This run uses the ASAP7 PDK with modified .lib files. The gates' delay, capacitance and power values were changed, so the results differ from those of the original ASAP7. The other PDK files (.lef, .gds, wire RC) are unchanged.

`src/rtl/result_buffer.sv`:
```
// In-order result buffer between the execute stage and its consumer; an entry pushed at edge N is at the head from cycle N+1 on.
// ready_in_RB drops only when full and valid_out_RB rises only when non-empty, both decoded from registered count; offers while full are dropped and flagged.
module result_buffer #(
  parameter  int DEPTH = 8,
  localparam int CW    = $clog2(DEPTH) + 1
) (
  input  logic          clk_RB,
  input  logic          rstn_RB,
  input  logic          clear_RB,
  input  logic          valid_in_RB,
  input  logic [31:0]   res_in_RB,
  input  logic [5:0]    op_in_RB,
  input  logic          zf_in_RB,
  output logic          ready_in_RB,
  output logic          valid_out_RB,
  input  logic          ready_out_RB,
  output logic [31:0]   res_out_RB,
  output logic [5:0]    op_out_RB,
  output logic          zf_out_RB,
  output logic [CW-1:0] count_RB,
  output logic          ovf_RB,
  output logic [15:0]   zcnt_RB
);

  localparam int AW = $clog2(DEPTH);

  typedef struct packed {
    logic [5:0]  op;
    logic        zf;
    logic [31:0] res;
  } entry_t;

  entry_t        mem_q [DEPTH];
  logic [AW-1:0] wr_ptr_q, wr_ptr_d;
  logic [AW-1:0] rd_ptr_q, rd_ptr_d;
  logic [CW-1:0] count_q, count_d;
  logic          ovf_q, ovf_d;
  logic [15:0]   zcnt_q, zcnt_d;

  logic   full, empty, push, pop;
  entry_t in_entry, head;

  assign full  = (count_q == CW'(DEPTH));
  assign empty = (count_q == '0);

  assign ready_in_RB  = ~full;
  assign valid_out_RB = ~empty;

  assign push = valid_in_RB & ~full;
  assign pop  = ready_out_RB & ~empty;

  assign in_entry = '{op: op_in_RB, zf: zf_in_RB, res: res_in_RB};

  always_comb begin
    wr_ptr_d = wr_ptr_q;
    rd_ptr_d = rd_ptr_q;
    count_d  = count_q;
    ovf_d    = ovf_q;
    zcnt_d   = zcnt_q;
    if (clear_RB) begin
      wr_ptr_d = '0;
      rd_ptr_d = '0;
      count_d  = '0;
      ovf_d    = 1'b0;
      zcnt_d   = '0;
    end else begin
      if (push) begin
        wr_ptr_d = wr_ptr_q + AW'(1);
        if (zf_in_RB && (zcnt_q != 16'hFFFF)) begin
          zcnt_d = zcnt_q + 16'd1;
        end
      end
      if (pop) begin
        rd_ptr_d = rd_ptr_q + AW'(1);
      end
      case ({push, pop})
        2'b10:   count_d = count_q + CW'(1);
        2'b01:   count_d = count_q - CW'(1);
        default: count_d = count_q;
      endcase
      if (valid_in_RB && full) begin
        ovf_d = 1'b1;
      end
    end
  end

  always_ff @(posedge clk_RB or negedge rstn_RB) begin
    if (!rstn_RB) begin
      wr_ptr_q <= '0;
      rd_ptr_q <= '0;
      count_q  <= '0;
      ovf_q    <= 1'b0;
      zcnt_q   <= '0;
    end else begin
      wr_ptr_q <= wr_ptr_d;
      rd_ptr_q <= rd_ptr_d;
      count_q  <= count_d;
      ovf_q    <= ovf_d;
      zcnt_q   <= zcnt_d;
    end
  end

  // Storage is deliberately unreset; occupancy alone decides what is valid.
  always_ff @(posedge clk_RB) begin
    if (push && !clear_RB) begin
      mem_q[wr_ptr_q] <= in_entry;
    end
  end

  assign head = mem_q[rd_ptr_q];

  assign res_out_RB = empty ? 32'd0 : head.res;
  assign op_out_RB  = empty ? 6'd0  : head.op;
  assign zf_out_RB  = empty ? 1'b0  : head.zf;

  assign count_RB = count_q;
  assign ovf_RB   = ovf_q;
  assign zcnt_RB  = zcnt_q;

endmodule

```
`config.mk`:
```
export PLATFORM = asap7
export DESIGN_NAME = result_buffer
export DESIGN_NICKNAME = d
export VERILOG_FILES = /design/src/rtl/result_buffer.sv
export SDC_FILE = /design/constraint.sdc
export NUM_CORES = 1
export LEC_CHECK = 0
export BC_NLDM_LIB_FILES = /design/modified/asap7sc7p5t_AO_RVT_FF_nldm_211120.lib /design/modified/asap7sc7p5t_INVBUF_RVT_FF_nldm_220122.lib /design/modified/asap7sc7p5t_OA_RVT_FF_nldm_211120.lib /design/modified/asap7sc7p5t_SIMPLE_RVT_FF_nldm_211120.lib /design/modified/asap7sc7p5t_SEQ_RVT_FF_nldm_220123.lib
export BUFFER_PORTS_ARGS = -buffer_cell BUFx2_ASAP7_75t_R
export CORE_MARGIN = 2
export CORE_UTILIZATION = 53
export CORNER = BC
export DETAILED_ROUTE_END_ITERATION = 7
export HOLD_SLACK_MARGIN = 2.0
export PLACE_DENSITY = 0.76
export SLEW_MARGIN = 20
export SYNTH_ARGS = -nofsm -noshare
export SYNTH_HDL_FRONTEND = slang
export SYNTH_SLANG_ARGS = --single-unit
```
`constraint.sdc`:
```
# times in ps, capacitances in fF
create_clock -name clk_RB -period 220 [get_ports clk_RB]
set_input_delay 44 -clock clk_RB [delete_from_list [all_inputs] [get_ports clk_RB]]
set_output_delay 44 -clock clk_RB [all_outputs]
set_load 1 [all_outputs]
```
`asap7_excerpts/config.mk`:
```
# Some lines of asap7/config.mk
# A value set with ?= is a default, which the design's own settings replace.
export DONT_USE_CELLS          = *x1p*_ASAP7* *xp*_ASAP7*
export DONT_USE_CELLS          += SDF* ICG*
export IO_PLACER_H             ?= M4
export IO_PLACER_V             ?= M5
export PLACE_DENSITY ?= 0.60
export MIN_ROUTING_LAYER       ?= M2
export MIN_CLK_ROUTING_LAYER   ?= M4
export MAX_ROUTING_LAYER       ?= M7
```
`asap7_excerpts/tech.lef`:
```
# Some lines of asap7/lef/asap7_tech_1x_201209.lef
LAYER M1
  TYPE ROUTING ;
  DIRECTION VERTICAL ;
  PITCH 0.036 ;
  WIDTH 0.018 ;
END M1
LAYER M2
  TYPE ROUTING ;
  DIRECTION HORIZONTAL ;
  WIDTH 0.018 ;
  PITCH 0.045 0.036 ;
END M2
LAYER M3
  TYPE ROUTING ;
  DIRECTION VERTICAL ;
  PITCH 0.036 ;
  WIDTH 0.018 ;
END M3
LAYER M4
  TYPE ROUTING ;
  DIRECTION HORIZONTAL ;
  PITCH 0.048 ;
  WIDTH 0.024 ;
END M4
LAYER M5
  TYPE ROUTING ;
  DIRECTION VERTICAL ;
  PITCH 0.048 ;
  WIDTH 0.024 ;
END M5
LAYER M6
  TYPE ROUTING ;
  DIRECTION HORIZONTAL ;
  PITCH 0.064 ;
  WIDTH 0.032 ;
END M6
LAYER M7
  TYPE ROUTING ;
  DIRECTION VERTICAL ;
  PITCH 0.064 ;
  WIDTH 0.032 ;
  TYPE ROUTING ;
  DIRECTION VERTICAL ;
END M7
# Some lines of asap7/lef/asap7sc7p5t_28_R_1x_220121a.lef
SITE asap7sc7p5t
  CLASS CORE ;
  SIZE 0.054 BY 0.270 ;
END asap7sc7p5t
```
`asap7_excerpts/setRC.tcl`:
```
# Some lines of asap7/setRC.tcl
# kohm/um and fF/um, for estimates until the routed wires are extracted.
set_layer_rc -layer M2 -resistance 4.62311E-02 -capacitance 1.84542E-01
set_layer_rc -layer M3 -resistance 3.63251E-02 -capacitance 1.53955E-01
set_layer_rc -layer M4 -resistance 2.03083E-02 -capacitance 1.89434E-01
set_layer_rc -layer M5 -resistance 1.93005E-02 -capacitance 1.71593E-01
set_layer_rc -layer M6 -resistance 1.18619E-02 -capacitance 1.76146E-01
set_layer_rc -layer M7 -resistance 1.25311E-02 -capacitance 1.47030E-01
set_wire_rc -signal -resistance 3.23151E-02 -capacitance 1.73323E-01
set_wire_rc -clock -resistance 5.13971E-02 -capacitance 1.44549E-01
```
`asap7_excerpts/modified/cells.lib`:
```
/* Modified .lib (not the original ASAP7 values) */
/* An excerpt, not the whole library; the values are the modified ones that the flow read. It holds,
   for a selection of cell families, the type with the most instances after synthesis (run 1). It
   also covers part of the worst setup path after layout (run 1). Delay tables are given for some
   arcs of that path, cut to the rows and columns near its slews and loads. Where several tables fit
   an arc's edges, the slowest sets its delay; tables that set no delay on this path are left out.
   Further tables are examples, with their first few index points only. All files have the units and
   conditions of the first. Everything else is left out. */
/* /design/modified/asap7sc7p5t_AO_RVT_FF_nldm_211120.lib (modified) */
library (asap7sc7p5t_AO_RVT_FF_nldm_211120) {
  delay_model : table_lookup;
  capacitive_load_unit (1,ff);
  leakage_power_unit : "1pW";
  time_unit : "1ps";
  voltage_unit : "1V";
  nom_voltage : 0.77;
  lu_table_template (delay_template_7x7_x1) {
    variable_1 : input_net_transition;
    variable_2 : total_output_net_capacitance;
  }
  power_lut_template (power_template_7x7_x1) {
    variable_1 : input_transition_time;
    variable_2 : total_output_net_capacitance;
  }
  cell (AO21x1_ASAP7_75t_R) {
    area : 0.08748;
    leakage_power () {
      value : 37.7269;
    }
    pin (Y) {
      direction : output;
      function : "(A1 * A2) + (B)";
      timing () {
        related_pin : "A1";
        timing_sense : positive_unate;
        timing_type : combinational;
        cell_rise (delay_template_7x7_x1) {
          index_1 ("5, 10, 20");
          index_2 ("0.72, 1.44, 2.88");
          values ( \
            "8.85996, 10.4944, 13.422", \
            "9.49082, 11.128, 14.0517", \
            "10.5353, 12.2024, 15.1572" \
          );
        }
      }
      internal_power () {
        related_pin : "B";
        when : "(!A1 * !A2)";
        rise_power (power_template_7x7_x1) {
          index_1 ("5, 10, 20");
          index_2 ("0.72, 1.44, 2.88");
          values ( \
            "0.113352, 0.118685, 0.12331", \
            "0.10791, 0.112298, 0.117084", \
            "0.104723, 0.1087, 0.113755" \
          );
        }
      }
    }
    pin (A1) {
      direction : input;
      capacitance : 0.632408;
    }
    pin (A2) {
      direction : input;
      capacitance : 0.646856;
    }
    pin (B) {
      direction : input;
      capacitance : 0.647152;
    }
  }
}
/* /design/modified/asap7sc7p5t_INVBUF_RVT_FF_nldm_220122.lib (modified) */
library (asap7sc7p5t_INVBUF_RVT_FF_nldm_211120) {
  lu_table_template (delay_template_7x7_x1) {
    variable_1 : input_net_transition;
    variable_2 : total_output_net_capacitance;
  }
  cell (BUFx2_ASAP7_75t_R) {
    area : 0.0729;
    leakage_power () {
      value : 64.3642;
    }
    pin (Y) {
      direction : output;
      function : "A";
      timing () {
        related_pin : "A";
        timing_sense : positive_unate;
        timing_type : combinational;
        cell_fall (delay_template_7x7_x1) {
          index_1 ("5, 10");
          index_2 ("1.44, 2.88");
          values ( \
            "12.9932, 15.1373", \
            "14.582, 16.7277" \
          );
        }
      }
    }
    pin (A) {
      direction : input;
      capacitance : 0.611665;
    }
  }
  cell (BUFx6f_ASAP7_75t_R) {
    area : 0.1458;
    pin (Y) {
      direction : output;
      function : "A";
      timing () {
        related_pin : "A";
        timing_sense : positive_unate;
        timing_type : combinational;
        cell_rise (delay_template_7x7_x1) {
          index_1 ("10, 20");
          index_2 ("2.88, 5.76, 11.52, 23.04");
          values ( \
            "12.3725, 14.0119, 16.8366, 22.0678", \
            "14.8317, 16.4901, 19.327, 24.5899" \
          );
        }
      }
    }
    pin (A) {
      direction : input;
      capacitance : 1.41315;
    }
  }
  cell (INVx1_ASAP7_75t_R) {
    area : 0.04374;
    leakage_power () {
      value : 19.8959;
    }
    pin (Y) {
      direction : output;
      function : "!A";
      timing () {
        related_pin : "A";
        timing_sense : negative_unate;
        timing_type : combinational;
        cell_rise (delay_template_7x7_x1) {
          index_1 ("5, 10, 20");
          index_2 ("0.72, 1.44");
          values ( \
            "4.58177, 6.32393", \
            "5.88563, 7.80744", \
            "7.73084, 10.2836" \
          );
        }
      }
    }
    pin (A) {
      direction : input;
      capacitance : 0.622182;
    }
  }
}
/* /design/modified/asap7sc7p5t_OA_RVT_FF_nldm_211120.lib (modified) */
library (asap7sc7p5t_OA_RVT_FF_nldm_211120) {
  lu_table_template (delay_template_7x7_x1) {
    variable_1 : input_net_transition;
    variable_2 : total_output_net_capacitance;
  }
  cell (OA211x2_ASAP7_75t_R) {
    area : 0.11664;
    leakage_power () {
      value : 94.4882;
    }
    pin (Y) {
      direction : output;
      function : "(A1 * B * C) + (A2 * B * C)";
      timing () {
        related_pin : "B";
        timing_sense : positive_unate;
        timing_type : combinational;
        when : "(A1 * A2 * C)";
        cell_fall (delay_template_7x7_x1) {
          index_1 ("5, 10, 20");
          index_2 ("1.44, 2.88, 5.76");
          values ( \
            "24.2924, 27.0273, 31.3718", \
            "25.7968, 28.5286, 32.883", \
            "28.7681, 31.5038, 35.8599" \
          );
        }
      }
    }
    pin (A1) {
      direction : input;
      capacitance : 0.584459;
    }
    pin (A2) {
      direction : input;
      capacitance : 0.616053;
    }
    pin (B) {
      direction : input;
      capacitance : 0.471978;
    }
    pin (C) {
      direction : input;
      capacitance : 0.483042;
    }
  }
}
/* /design/modified/asap7sc7p5t_SIMPLE_RVT_FF_nldm_211120.lib (modified) */
library (asap7sc7p5t_SIMPLE_RVT_FF_nldm_250407) {
  lu_table_template (delay_template_7x7) {
    variable_1 : input_net_transition;
    variable_2 : total_output_net_capacitance;
  }
  power_lut_template (power_template_7x7) {
    variable_1 : input_transition_time;
    variable_2 : total_output_net_capacitance;
  }
  cell (AND3x1_ASAP7_75t_R) {
    area : 0.08748;
    cell_leakage_power : 30.9515;
    leakage_power () {
      value : 30.9515;
    }
    pin (Y) {
      direction : output;
      function : "(A * B * C)";
      timing () {
        related_pin : "C";
        timing_sense : positive_unate;
        timing_type : combinational;
        cell_fall (delay_template_7x7) {
          index_1 ("10, 20, 40");
          index_2 ("0.72, 1.44, 2.88");
          values ( \
            "11.3993, 13.0967, 16.1748", \
            "13.8979, 15.6234, 18.7288", \
            "17.4079, 19.1959, 22.3532" \
          );
        }
      }
    }
    pin (A) {
      direction : input;
      capacitance : 0.56839;
    }
    pin (B) {
      direction : input;
      capacitance : 0.532829;
    }
    pin (C) {
      direction : input;
      capacitance : 0.561513;
    }
  }
  cell (FAx1_ASAP7_75t_R) {
    area : 0.20412;
    cell_leakage_power : 101.801;
    leakage_power () {
      value : 101.801;
    }
    pin (CON) {
      direction : output;
      function : "(!A * !B) + (!A * !CI) + (!B * !CI)";
      timing () {
        related_pin : "A";
        timing_sense : negative_unate;
        timing_type : combinational;
        cell_rise (delay_template_7x7) {
          index_1 ("5, 10");
          index_2 ("0.72, 1.44, 2.88");
          values ( \
            "15.1698, 19.2521, 27.3269", \
            "16.6324, 20.7284, 28.8273" \
          );
        }
      }
    }
    pin (SN) {
      direction : output;
      function : "(A * B * !CI) + (A * !B * CI) + (!A * B * CI) + (!A * !B * !CI)";
    }
    pin (A) {
      direction : input;
      capacitance : 1.65506;
    }
    pin (B) {
      direction : input;
      capacitance : 1.816;
    }
    pin (CI) {
      direction : input;
      capacitance : 1.33754;
    }
  }
  cell (NAND2x1_ASAP7_75t_R) {
    area : 0.08748;
    cell_leakage_power : 40.8928;
    leakage_power () {
      value : 40.8928;
    }
    pin (Y) {
      direction : output;
      function : "(!A) + (!B)";
      timing () {
        related_pin : "B";
        timing_sense : negative_unate;
        timing_type : combinational;
        cell_fall (delay_template_7x7) {
          index_1 ("10, 20");
          index_2 ("0.72, 1.44");
          values ( \
            "4.22593, 5.47186", \
            "5.118, 6.7719" \
          );
        }
      }
    }
    pin (A) {
      direction : input;
      capacitance : 0.906343;
    }
    pin (B) {
      direction : input;
      capacitance : 0.907662;
    }
  }
  cell (NOR2x1_ASAP7_75t_R) {
    area : 0.08748;
    cell_leakage_power : 18.3492;
    leakage_power () {
      value : 18.3492;
    }
    pin (Y) {
      direction : output;
      function : "(!A * !B)";
      timing () {
        related_pin : "A";
        timing_sense : negative_unate;
        timing_type : combinational;
        cell_rise (delay_template_7x7) {
          index_1 ("5, 10, 20");
          index_2 ("0.72, 1.44, 2.88");
          values ( \
            "8.10003, 10.3552, 14.766", \
            "9.55497, 11.8821, 16.315", \
            "11.4294, 14.204, 19.1297" \
          );
        }
      }
      internal_power () {
        related_pin : "B";
        rise_power (power_template_7x7) {
          index_1 ("5, 10");
          index_2 ("0.72, 1.44");
          values ( \
            "0.442911, 0.453146", \
            "0.43153, 0.440019" \
          );
        }
      }
    }
    pin (A) {
      direction : input;
      capacitance : 0.838869;
    }
    pin (B) {
      direction : input;
      capacitance : 0.850226;
    }
  }
  cell (OR3x1_ASAP7_75t_R) {
    area : 0.08748;
    cell_leakage_power : 53.1489;
    leakage_power () {
      value : 53.1489;
    }
    pin (Y) {
      direction : output;
      function : "(A) + (B) + (C)";
      timing () {
        related_pin : "C";
        timing_sense : positive_unate;
        timing_type : combinational;
        cell_fall (delay_template_7x7) {
          index_1 ("5, 10, 20");
          index_2 ("0.72, 1.44");
          values ( \
            "24.0927, 27.2245", \
            "25.1716, 28.3023", \
            "27.2489, 30.3652" \
          );
        }
      }
    }
    pin (A) {
      direction : input;
      capacitance : 0.679843;
    }
    pin (B) {
      direction : input;
      capacitance : 0.637714;
    }
    pin (C) {
      direction : input;
      capacitance : 0.672119;
    }
  }
  cell (TIEHIx1_ASAP7_75t_R) {
    area : 0.04374;
    cell_leakage_power : 0.501611;
    leakage_power () {
      value : 0.501611;
    }
    pin (H) {
      direction : output;
      function : "1";
    }
  }
  cell (XNOR2x2_ASAP7_75t_R) {
    area : 0.16038;
    cell_leakage_power : 91.0754;
    leakage_power () {
      value : 91.0754;
    }
    pin (Y) {
      direction : output;
      function : "(A * B) + (!A * !B)";
      timing () {
        related_pin : "A";
        timing_sense : non_unate;
        timing_type : combinational;
        cell_rise (delay_template_7x7) {
          index_1 ("5, 10, 20");
          index_2 ("1.44, 2.88");
          values ( \
            "14.5147, 16.1019", \
            "15.3235, 16.9144", \
            "16.739, 18.328" \
          );
        }
      }
    }
    pin (A) {
      direction : input;
      capacitance : 0.876614;
    }
    pin (B) {
      direction : input;
      capacitance : 0.821615;
    }
  }
}
/* /design/modified/asap7sc7p5t_SEQ_RVT_FF_nldm_220123.lib (modified) */
library (asap7sc7p5t_SEQ_RVT_FF_nldm_220123) {
  lu_table_template (delay_template_7x7) {
    variable_1 : input_net_transition;
    variable_2 : total_output_net_capacitance;
  }
  power_lut_template (passive_power_template_7x1) {
    variable_1 : input_transition_time;
  }
  cell (DFFASRHQNx1_ASAP7_75t_R) {
    area : 0.37908;
    pin (QN) {
      direction : output;
      function : "IQN";
      timing () {
        related_pin : "CLK";
        timing_sense : non_unate;
        timing_type : rising_edge;
        cell_rise (delay_template_7x7) {
          index_1 ("10, 20");
          index_2 ("0.72, 1.44");
          values ( \
            "37.3052, 40.741", \
            "39.9318, 43.3679" \
          );
        }
      }
    }
    pin (CLK) {
      direction : input;
      capacitance : 0.432711;
    }
    pin (D) {
      direction : input;
      capacitance : 0.536149;
    }
    pin (RESETN) {
      direction : input;
      capacitance : 0.690502;
    }
    pin (SETN) {
      direction : input;
      capacitance : 1.00144;
    }
    ff (IQN,IQNN) {
      clear : "!SETN";
      clocked_on : "CLK";
      next_state : "!D";
      preset : "!RESETN";
    }
  }
  cell (DFFHQNx1_ASAP7_75t_R) {
    area : 0.2916;
    leakage_power () {
      value : 81.3769;
    }
    pin (QN) {
      direction : output;
      function : "IQN";
    }
    pin (CLK) {
      direction : input;
      capacitance : 0.448929;
      internal_power () {
        when : "(!D * !QN)";
        fall_power (passive_power_template_7x1) {
          index_1 ("5, 10, 20");
          values ( \
            "0.503657, 0.499592, 0.495973" \
          );
        }
      }
    }
    pin (D) {
      direction : input;
      capacitance : 0.534361;
    }
    ff (IQN,IQNN) {
      clocked_on : "CLK";
      next_state : "!D";
    }
  }
}
```
# results with the modified .lib
# Use of the excerpt's cells after synthesis (run 1)
[synth_cells_by_type]
columns = ["cell", "n", "total_area_um2"]
rows = [
  ["DFFHQNx1", 312, 90.979],
  ["NOR2x1", 279, 24.407],
  ["AO21x1", 278, 24.319],
  ["NAND2x1", 203, 17.758],
  ["INVx1", 187, 8.179],
  ["OA211x2", 162, 18.896],
  ["BUFx2", 136, 9.914],
  ["OR3x1", 83, 7.261],
  ["AND3x1", 50, 4.374],
  ["DFFASRHQNx1", 27, 10.235],
  ["XNOR2x2", 11, 1.764],
  ["FAx1", 1, 0.204],
  ["BUFx6f", 1, 0.146],
  ["TIEHIx1", 1, 0.044],
  ["types not in the excerpt (19)", 98, 10.308],
  ["total", 1829, 228.789],
]

# Worst setup path after layout (run 1), arc by arc
# Extracted parasitics: loads include the wires, and delays are computed at the effective capacitance, not at the whole load.
[layout_launch]
path_kind = "flip-flop to output port"
launch_clk_at_ps = 71.4
[layout_arcs]
columns = ["cell", "arc", "edges", "wire_delay_in_ps", "in_slew_ps", "fanout", "load_cap_fF", "cell_delay_ps", "out_arrival_ps"]
rows = [
  ["DFFASRHQNx1", "CLK to QN", "rise to rise", 0.0, 12.6, 1, 1.42, 41.3, 112.7],
  ["BUFx6f", "A to Y", "rise to rise", 0.1, 17.6, 5, 11.20, 18.2, 130.9],
  ["BUFx6f", "A to Y", "rise to rise", 0.9, 15.1, 6, 13.33, 17.4, 149.2],
  ["BUFx12f", "A to Y", "rise to rise", 3.5, 20.6, 20, 18.05, 17.8, 170.5],
  ["NAND2x1", "B to Y", "rise to fall", 3.3, 18.1, 1, 0.56, 4.6, 178.5],
  ["OA211x2", "B to Y", "fall to fall", 0.0, 5.6, 1, 0.75, 23.1, 201.7],
  ["OR3x1", "C to Y", "fall to fall", 0.1, 9.1, 1, 0.62, 24.5, 226.2],
  ["AND3x1", "C to Y", "fall to fall", 0.0, 11.0, 1, 1.05, 12.4, 238.6],
  ["BUFx2", "A to Y", "fall to fall", 0.1, 7.1, 1, 1.36, 13.5, 252.3],
]
[layout_path_end]
t_arrival_ps = 252.5
t_required_ps = 176.0
slack_ps = -76.5

# results with the modified .lib
==> impl_metrics.csv, run 1 <==
group,metric,value,unit
synth,ys.flop_type,"DFFHQNx1",
synth,syn_area,228.8,µm²
clocking,cts_root_buffer,"BUFx4",
placed_design,port_buffers,105,
outcome,status,"finished, violations left",
global_routing,grt_max_degree,44,
setup_path,cpMaxStageDelayCell,"DFFASRHQNx1",
floorplanning,initial_core_util,0.5391,
synth,synth-adder-area-share,0.0008922,
synth,ys_ff_latch,339,
placed_design,gp_congestion,0.5538,
clocking,clock_latency,72,ps
floorplanning,die_h,24.78,µm
final_layout,drive_gt1_frac,0.3126,
setup_path,worstSetupEndpointType,"output port",
setup_path,cp.required,176,ps
global_routing,grt.overflow.total,0,
synth,synth_xor_xnor_area_share,0.008412,
clocking,htree_levels,2,
drt,viasPerCell,7.289,
outcome,violations,"setup timing",
flow_run,drv_cap,0,
setup_path,crit_arrival,252,ps
global_routing,grt_pass1_wl,7450,µm
clocking,cts_sinks,339,
timing,fin_crit_sh,1.348,
pwr,ir_drop,0.008789,V
final_layout,fin_nets,2136,
clocking,cts_tree,"done",
floorplanning,die_x,24.78,µm
drt,route.m4.wl,551,µm
drt,ant_nets,0,
global_routing,grt_use_total,0.09074,
floorplanning,fp.coreArea,424.4,µm²
placed_design,place_hpwl,2894,µm
synth,syn-instance-count,1829,
synth,synth_comb_area_leader,"simple AND/OR/NAND/NOR gates",
drt,via_count,16550,
timing,fin_crit,296.5,ps
floorplanning,row_count,76,
setup_path,startpoint_type,"flop",
synth,async_flop_share,0.07965,
setup_path,max_stage_delay,41,ps
setup_path,critPathMostFrequentCell,"BUFx6f",
synth,avgSynthCellArea,0.1251,µm²
drt,wl_m2,1866,µm
setup_path,critPathKind,"flop to output port",
timing,fmax,3373,MHz
synth,ys_seq_area_frac,0.4424,
synth,yosysTopAreaCell,"DFFHQNx1",
synth,synth.top_cells.by_count,"DFFHQNx1, NOR2x1, AO21x1",
synth,yosys.area_share.simple,0.2528,
timing,fin_ws,-76.48,ps
final_layout,area_delta_synth_final,16.56,%
final_layout,num_antenna_cells,0,
setup_path,crit_fanout,20,
timing,max_slew_margin,0.7530,
synth,yosysTopAreaCellShare,0.3977,
timing,slew_violations,0,
pwr,p_leak,108.7,nW
worst_hold_path,hp-class,"primary input to flop",
clocking,numCtsBuffers,36,
drt,m3_length,2346,µm
drt,wl_per_cell,2.144,µm
drt,drt_iter0_markers,317,
timing,worstMarginPinSlew,79.04,ps
clocking,cts_buffer_depth,3,
synth,synth_compound_area_frac,0.2141,
floorplanning,die_area,613.9,µm²
placed_design,post_dp_cell_area,242.1,µm²
clocking,clkTransAtPathRegs,13,ps
synth,synth_cell_types,33,
timing,hold_viol,0,
timing,setup_viol,48,
drt,remaining_drc_errors,0,
setup_path,cp_cell_sequence,"BUFx6f -> BUFx6f -> BUFx12f -> NAND2x1 -> OA211x2 -> OR3x1 -> AND3x1 -> BUFx2",
pwr,powerDensity,27810,nW/µm²
timing,fin_skew,4.958,ps
drt,drt_wl_total,4866,µm
setup_path,crit_buf_inv,4,
synth,yosys_warnings,1,
setup_path,crit_family,"buffers and inverters",
drt,first_pass_iters,4,
placed_design,post-place-ws,-14.58,ps
final_layout,final_area,266.7,µm²
floorplanning,io_pins,106,
synth,synthTopCellsByArea,"DFFHQNx1, NOR2x1, AO21x1",
timing,rsz0062_at_grt,"yes",
global_routing,grt_pass1_vias,14740,
synth,synth_most_common_cell,"DFFHQNx1",
==> layer usage <==
layer,up-vias,part of all wire,track usage
M5,0,0.021,0.01509
M4,113,0.11,0.02706
M1,6517,-,-
M7,-,0,0
M6,0,0,0
M2,8946,0.38,0.2147
M3,970,0.48,0.1835
==> tightest hold or removal path: cells and delay by family <==
family                 cells  cell delay [ps]
AOI/OAI and AO/OA          1                4
buffers and inverters      3               41
==> state kept, by name, indices dropped and copies added, names as in the netlist <==
register	count
count_RB	4
mem_q	312
ovf_RB	1
rd_ptr_q	3
wr_ptr_q	3
zcnt_RB	16
==> timing repair <==
action                                  CTS  global route
setup buffers                             6             6
hold buffers                            118             1
hold endpoints to repair                347             5
endpoints found under the setup margin   55            51
gates cloned                              2            16
pin swaps                                 8            25
gates resized for setup                  37            67
==> layout by cell type, fill, tap and decap left out, types with 39 or more instances in the layout <==
cell / synthesis / routed
DFFHQNx1: 312 / 312
BUFx3: 2 / 71
OR3x1: 83 / 83
BUFx6f: 1 / 50
NOR2x1: 279 / 279
AO21x1: 278 / 277
BUFx2: 136 / 210
OA211x2: 162 / 162
OA21x2: 46 / 46
NAND2x1: 203 / 199
INVx1: 187 / 186
BUFx8: 0 / 39
AND3x1: 50 / 48
==> final timing paths <==
check | startpoint | endpoint | slack [ps] | depth (start not counted)
worst max-delay path | rd_ptr_q[0]$_DFFE_PN0P_ | op_out_RB[5] | -76 | 8
worst min-delay path | clear_RB | count_RB[2]$_DFFE_PN0P_ | 7 | 4
worst max register to register | zcnt_RB[3]$_DFFE_PN0P_ | zcnt_RB[13]$_DFFE_PN0P_ | -6 | 5
worst min register to register | zcnt_RB[15]$_DFFE_PN0P_ | zcnt_RB[15]$_DFFE_PN0P_ | 39 | 1
max in group asynchronous | rstn_RB | rd_ptr_q[1]$_DFFE_PN0P_ | 184 | 4
min in group asynchronous | rstn_RB | zcnt_RB[6]$_DFFE_PN0P_ | 15 | 4
==> stage by stage <==
stage               power [mW]    util  TNS, ps  instances  hold WS (ps)
finish                   7.416  0.6284    -2906       2270         7.293
CTS                      7.155  0.6173    -2989       2248         2.528
floorplan                4.801       -   -130.8       1855         27.60
global placement         5.375  0.5704   -80.96       2057         39.50
global route             7.692  0.6284    -3347       2270         2.414
detailed placement       5.404  0.5704   -145.7       2057         38.08
==> kinds of logic (layout without fill, tap and decap cells) <==
group / count (synthesis) / count (layout)
AO/OA/AOI/OAI: 495 / 495
XOR/XNOR: 12 / 12
adder cells (fa/ha/maj): 1 / 1
buffers and inverters: 328 / 591
flip-flops: 339 / 339
other: 1 / 27
AND/OR/NAND/NOR: 653 / 653
==> final cells by class <==
type                    count  area (µm²)
fillers                  2153       157.7
multi-input cells        1161       109.7
flip-flops and latches    339       101.2
repair buffers            338       32.59
clock buffers              61       9.010
inverters                 188       8.252
well taps                 152       4.432
tie cells                  27       1.181
clock inverters             4      0.2916
==> report_power, final <==
part	total (mW)	internal [mW]	leakage (nW)	switching, mW
Sequential	2.47	2.14	24.8	0.327
Combinational	3.37	1.79	78.1	1.59
Clock	1.57	0.800	5.73	0.771
No activity file was read; power rests on OpenSTA's default activity.
==> run 2: changes to the inputs <==
- CTS_CLUSTER_SIZE: not set -> 24
- SKIP_CTS_REPAIR_TIMING: not set -> 1
# results with the modified .lib
==> run 2 against run 1 <==
  * The flow still finishes with violations (setup timing)
  * Die area unchanged
  * Utilization shrank 0.92 points
  * Global-route usage decreased by 0.37 points
  * Total power is 3.5% lower
  * Clock-buffer cell count did not move
  * Sequential share of layout area is 0.57 points higher
  * Fmax shrank 0.75%
  * Critical path depth decreased by 1
  * Largest cell class unchanged
  * Non-clock buffer count is 21 lower
==> impl_metrics.csv, run 2 (synthesis gave the netlist of run 1 again) <==
group,metric,value,unit
outcome,status,"finished, violations left",
outcome,violations,"setup timing",
placed_design,port_buffers,105,
floorplanning,die_x,24.78,µm
drt,drt_iter0_markers,324,
final_layout,fin_nets,2115,
drt,drt_wl_total,4705,µm
drt,remaining_drc_errors,0,
clocking,clkTransAtPathRegs,12,ps
setup_path,crit_fanout,30,
global_routing,grt_use_total,0.08704,
timing,fin_crit,298.7,ps
clocking,cts_sinks,339,
floorplanning,fp.coreArea,424.4,µm²
clocking,numCtsBuffers,36,
timing,max_slew_margin,0.7487,
flow_run,drv_cap,0,
timing,fin_skew,5.067,ps
final_layout,final_cells,2249,
final_layout,area_delta_synth_final,14.84,%
global_routing,grt_pass1_vias,14130,
setup_path,reg2reg_depth,5,
global_routing,grt_pass1_wl,7134,µm
global_routing,grt_max_degree,44,
setup_path,crit_arrival,255,ps
final_layout,largest_reg_flops,312,
worst_hold_path,hp-class,"primary input to flop",
timing,setup_viol,48,
clocking,cts_tree,"done",
floorplanning,row_count,76,
clocking,cts_root_buffer,"BUFx4",
floorplanning,die_area,613.9,µm²
final_layout,drive_gt1_frac,0.3052,
global_routing,grt.overflow.total,0,
setup_path,startpoint_type,"flop",
placed_design,place_hpwl,2894,µm
timing,hold_slack,7.697,ps
final_layout,num_antenna_cells,0,
floorplanning,io_pins,106,
pwr,ir_drop,0.008573,V
placed_design,dp_cells,2057,
final_layout,layout_commonest_cell,"DFFHQNx1",
worst_hold_path,min_path_cells,4,
pwr,powerDensity,27250,nW/µm²
timing,fmax,3348,MHz
drt,viasPerCell,7.241,
timing,hold_viol,0,
final_layout,largest_register,"mem_q",
clocking,cts_buffer_depth,3,
clocking,clock_latency,71,ps
floorplanning,initial_core_util,0.5391,
placed_design,gp_congestion,0.5538,
timing,worstMarginPinSlew,80.42,ps
setup_path,worstSetupEndpointType,"output port",
drt,via_count,16290,
drt,wl_per_cell,2.092,µm
drt,first_pass_iters,4,
setup_path,cp.required,176,ps
clocking,htree_levels,2,
pwr,p_leak,104.4,nW
setup_path,critPathKind,"flop to output port",
timing,rsz0062_at_grt,"yes",
timing,slew_violations,0,
timing,fin_crit_sh,1.358,
timing,fin_ws,-78.71,ps
floorplanning,die_h,24.78,µm
drt,ant_nets,0,
final_layout,mostFrequentLayoutCells,"DFFHQNx1, NOR2x1, AO21x1, BUFx2, NAND2x1",
==> run 2: cell count changes in the layout (fill, tap and decap cells not counted) <==
cell,change
BUFx3,-18
BUFx2,+13
BUFx10,+4
BUFx12f,-11
NAND2x2,-1
NAND2x1,+1
BUFx6f,-4
BUFx4f,-5
==> run 2: layout make-up <==
| class | count | area, µm² |
|---|---|---|
| well taps | 152 | 4.432 |
| tie cells | 27 | 1.181 |
| multi-input cells | 1161 | 109.6 |
| repair buffers | 317 | 28.72 |
| fillers | 2199 | 161.6 |
| inverters | 188 | 8.252 |
| flip-flops and latches | 339 | 101.2 |
| clock buffers | 61 | 9.010 |
| clock inverters | 4 | 0.2916 |
==> run 2: layer usage <==
layer | vias to the layer above | wire length [µm] | track usage
M1 | 6475 | - | -
M2 | 8784 | 1810 | 0.2033
M3 | 906 | 2252 | 0.1728
M4 | 121 | 533 | 0.03020
M5 | 0 | 108 | 0.01734
M6 | 0 | 0 | 0
M7 | - | 0 | 0
==> run 2: path summary, 6_finish.rpt <==
| check | startpoint | slack (ps) | end |
|---|---|---|---|
| worst max register to register | zcnt_RB[3]$_DFFE_PN0P_ | -6 | zcnt_RB[13]$_DFFE_PN0P_ |
| max in group asynchronous | rstn_RB | 183 | rd_ptr_q[1]$_DFFE_PN0P_ |
| min in group asynchronous | rstn_RB | 15 | zcnt_RB[6]$_DFFE_PN0P_ |
| worst max-delay path | rd_ptr_q[0]$_DFFE_PN0P_ | -79 | res_out_RB[26] |
| worst min register to register | zcnt_RB[15]$_DFFE_PN0P_ | 39 | zcnt_RB[15]$_DFFE_PN0P_ |
| worst min-delay path | clear_RB | 8 | count_RB[2]$_DFFE_PN0P_ |
==> run 2: through the flow <==
step | setup slack (ps) | TNS, ps | total power [mW] | area, µm² | utilization
floorplan | -20.30 | -130.8 | 4.801 | 230.1 | -
detailed placement | -14.58 | -145.7 | 5.404 | 242.1 | 0.5704
CTS | -83.77 | -3267 | 6.952 | 251.4 | 0.5923
finish | -78.71 | -2980 | 7.159 | 262.7 | 0.6191
global route | -89.11 | -3434 | 7.444 | 262.7 | 0.6191
global placement | -10.33 | -80.96 | 5.375 | 242.1 | 0.5704
==> run 2: worst max-delay path, cell delays in order (launching register included) <==
cell         delay (ps)
DFFASRHQNx1          49
BUFx6f               22
BUFx10               21
NAND2x1               6
OA211x2              23
OR3x1                25
AND3x1               11
BUFx2                13
==> run 2: power breakdown <==
part	switching, mW	total (mW)	internal, mW
clock network	0.768	1.57	0.800
logic	1.50	3.12	1.62
registers	0.329	2.47	2.14
==> run 3: changes to the inputs <==
- PLACE_DENSITY: 0.76 -> not set
- PLACE_DENSITY_LB_ADDON: not set -> 0.05
# results with the modified .lib
==> run 3 against run 2 <==
  * The run still ends with setup timing unresolved
  * Sequential power about the same
  * Hold slack improved by 0.63 ps
  * Total power decreased by 0.51%
  * First-iteration DRC count increased by 30%
  * Sequential cell count unchanged
  * Via count decreased by 1.5%
  * Combinational power about the same
  * Critical path depth unchanged
  * Non-clock buffer count decreased by 4
  * Clock skew decreased by 0.35 ps
  * Sequential share of layout area increased by 0.23 points
  * Die area unchanged
==> impl_metrics.csv, run 3 (synthesis gave the netlist of run 1 again) <==
group,metric,value,unit
clocking,cts_tree,"done",
clocking,cts_sinks,339,
clocking,htree_levels,2,
setup_path,crit_fanout,30,
timing,hold_viol,0,
setup_path,r2r_slack,-4,ps
floorplanning,die_x,24.78,µm
pwr,ir_drop,0.007778,V
timing,setup_tns,-2938,ps
pwr,p_sw_frac,0.3598,
setup_path,crit_arrival,258,ps
global_routing,grt.overflow.total,0,
pwr,p_leak,102.6,nW
pwr,seq_power_share,0.347,
timing,fin_skew,4.718,ps
pwr,p_int,4.560,mW
drt,wl_per_cell,2.120,µm
floorplanning,fp.coreArea,424.4,µm²
worst_hold_path,hp-class,"primary input to flop",
outcome,status,"finished, violations left",
outcome,violations,"setup timing",
final_layout,largest_reg_flops,312,
clocking,cts_buffer_depth,3,
final_layout,layout_commonest_cell,"DFFHQNx1",
drt,via_count,16040,
setup_path,regToRegStartpoint,"zcnt_RB[2]$_DFFE_PN0P_",
setup_path,cp_cell_sequence,"BUFx6f -> BUFx10 -> NAND2x1 -> OA211x2 -> OR3x1 -> AND3x1 -> BUFx2",
global_routing,grt_pass1_vias,13960,
drt,ant_nets,0,
drt,remaining_drc_errors,0,
pwr,p_sw,2.563,mW
timing,max_slew_margin,0.7341,
pwr,powerDensity,27270,nW/µm²
clocking,clkTransAtPathRegs,12,ps
timing,rsz0062_at_grt,"yes",
global_routing,grt_pass1_wl,7172,µm
final_layout,final_area,261.2,µm²
setup_path,r2r_end,"zcnt_RB[11]$_DFFE_PN0P_",
placed_design,post_dp_cell_area,242.2,µm²
drt,drt_iter0_markers,421,
global_routing,grt_use_total,0.08819,
final_layout,largest_register,"mem_q",
setup_path,startpoint_type,"flop",
worst_hold_path,hold_path_end,"zcnt_RB[15]$_DFFE_PN0P_",
final_layout,mostFrequentLayoutCells,"DFFHQNx1, NOR2x1, AO21x1, BUFx2, NAND2x1",
timing,fin_ws,-81.54,ps
worst_hold_path,min_path_cells,4,
timing,hold_slack,8.327,ps
timing,fin_crit,301.5,ps
timing,fmax,3316,MHz
setup_path,critPathKind,"flop to output port",
final_layout,fin_nets,2113,
global_routing,grt_max_degree,43,
setup_path,worstSetupStartpoint,"rd_ptr_q[0]$_DFFE_PN0P_",
setup_path,cpMaxStageDelayCell,"DFFASRHQNx1",
setup_path,reg2reg_depth,5,
placed_design,place_hpwl,2951,µm
clocking,clock_latency,73,ps
timing,slew_violations,0,
pwr,p_clk_frac,0.220,
floorplanning,row_count,76,
drt,drt_wl_total,4751,µm
drt,first_pass_iters,4,
floorplanning,io_pins,106,
clocking,numCtsBuffers,38,
floorplanning,initial_core_util,0.5391,
worst_hold_path,min_from,"clear_RB",
setup_path,max_stage_delay,44,ps
final_layout,drive_gt1_frac,0.3016,
pwr,comb_power_share,0.434,
floorplanning,die_area,613.9,µm²
final_layout,num_antenna_cells,0,
setup_path,crit_family,"buffers and inverters",
setup_path,worstSetupEndpointType,"output port",
placed_design,gp_congestion,0.5477,
floorplanning,die_h,24.78,µm
final_layout,area_delta_synth_final,14.15,%
setup_path,cp.required,176,ps
flow_run,drv_cap,0,
timing,fin_crit_sh,1.371,
timing,worstMarginPinSlew,85.08,ps
clocking,cts_root_buffer,"BUFx4",
setup_path,crit_buf_inv,3,
drt,viasPerCell,7.156,
timing,setup_viol,49,
placed_design,port_buffers,105,
-- run 3: cell types whose count changed in the layout (fill, tap and decap cells not counted), moves of 2 or more --
| cell | change |
|---|---|
| BUFx3 | +7 |
| BUFx12f | -5 |
| BUFx2 | -4 |
| BUFx8 | +2 |
| BUFx6f | -5 |
| INVx3 | -3 |
| AND2x2 | +2 |
| AND2x4 | -2 |
-- run 3: worst max-delay path by stage --
stage,to,cells past startpoint
floorplan,zcnt_RB[14]$_DFFE_PN0P_,6
global placement,zcnt_RB[2]$_DFFE_PN0P_,6
detailed placement,zcnt_RB[2]$_DFFE_PN0P_,6
CTS,res_out_RB[20],7
global route,res_out_RB[24],7
finish,res_out_RB[24],7
-- run 3: per-stage QoR --
step	util	worst slack, ps	instances	power (mW)
5_1_grt	0.6154	-89.97	2241	7.425
2_1_floorplan	-	-20.30	1855	4.801
3_5_place_dp	0.5706	-12.49	2061	5.424
4_1_cts	0.5922	-80.33	2122	6.980
3_3_place_gp	0.5706	-10.40	2061	5.412
6_report	0.6154	-81.54	2241	7.123
-- run 3: power by group through the flow --
stage                     Clock (mW)  Sequential [mW]  Combinational, mW
final                           1.56             2.47               3.09
after global routing            1.67             2.50               3.26
after CTS                       1.59             2.47               2.92
after detailed placement           0             2.51               2.91
after global placement             0             2.51               2.90
after floorplan                    0             2.49               2.31
-- run 3: layer usage --
layer  share of wire  wire (µm)  vias up  track usage
M2              0.42       1988     8776       0.2108
M1                 -          -     6466            -
M3              0.48       2282      663       0.1752
M5             0.025        120        0      0.01696
M4             0.076        360      131      0.02600
M6                 0          0        0            0
M7                 0          0        -            0
-- run 3: worst register-to-register path, stage by stage (launching register included) --
cell and delay [ps]:
DFFASRHQNx1 42, OR4x2 42, OR5x2 55, OR4x2 47, XNOR2x2 16, AND2x4 11
-- run 3: cell type report --
class,count,area [µm²]
Multi-Input combinational cell,1161,109.5
Clock inverter,1,0.07290
Clock buffer,60,9.098
Timing Repair Buffer,313,27.47
Inverter,188,8.238
Tie cell,27,1.181
Tap cell,152,4.432
Sequential cell,339,101.2
Fill cell,2349,163.2
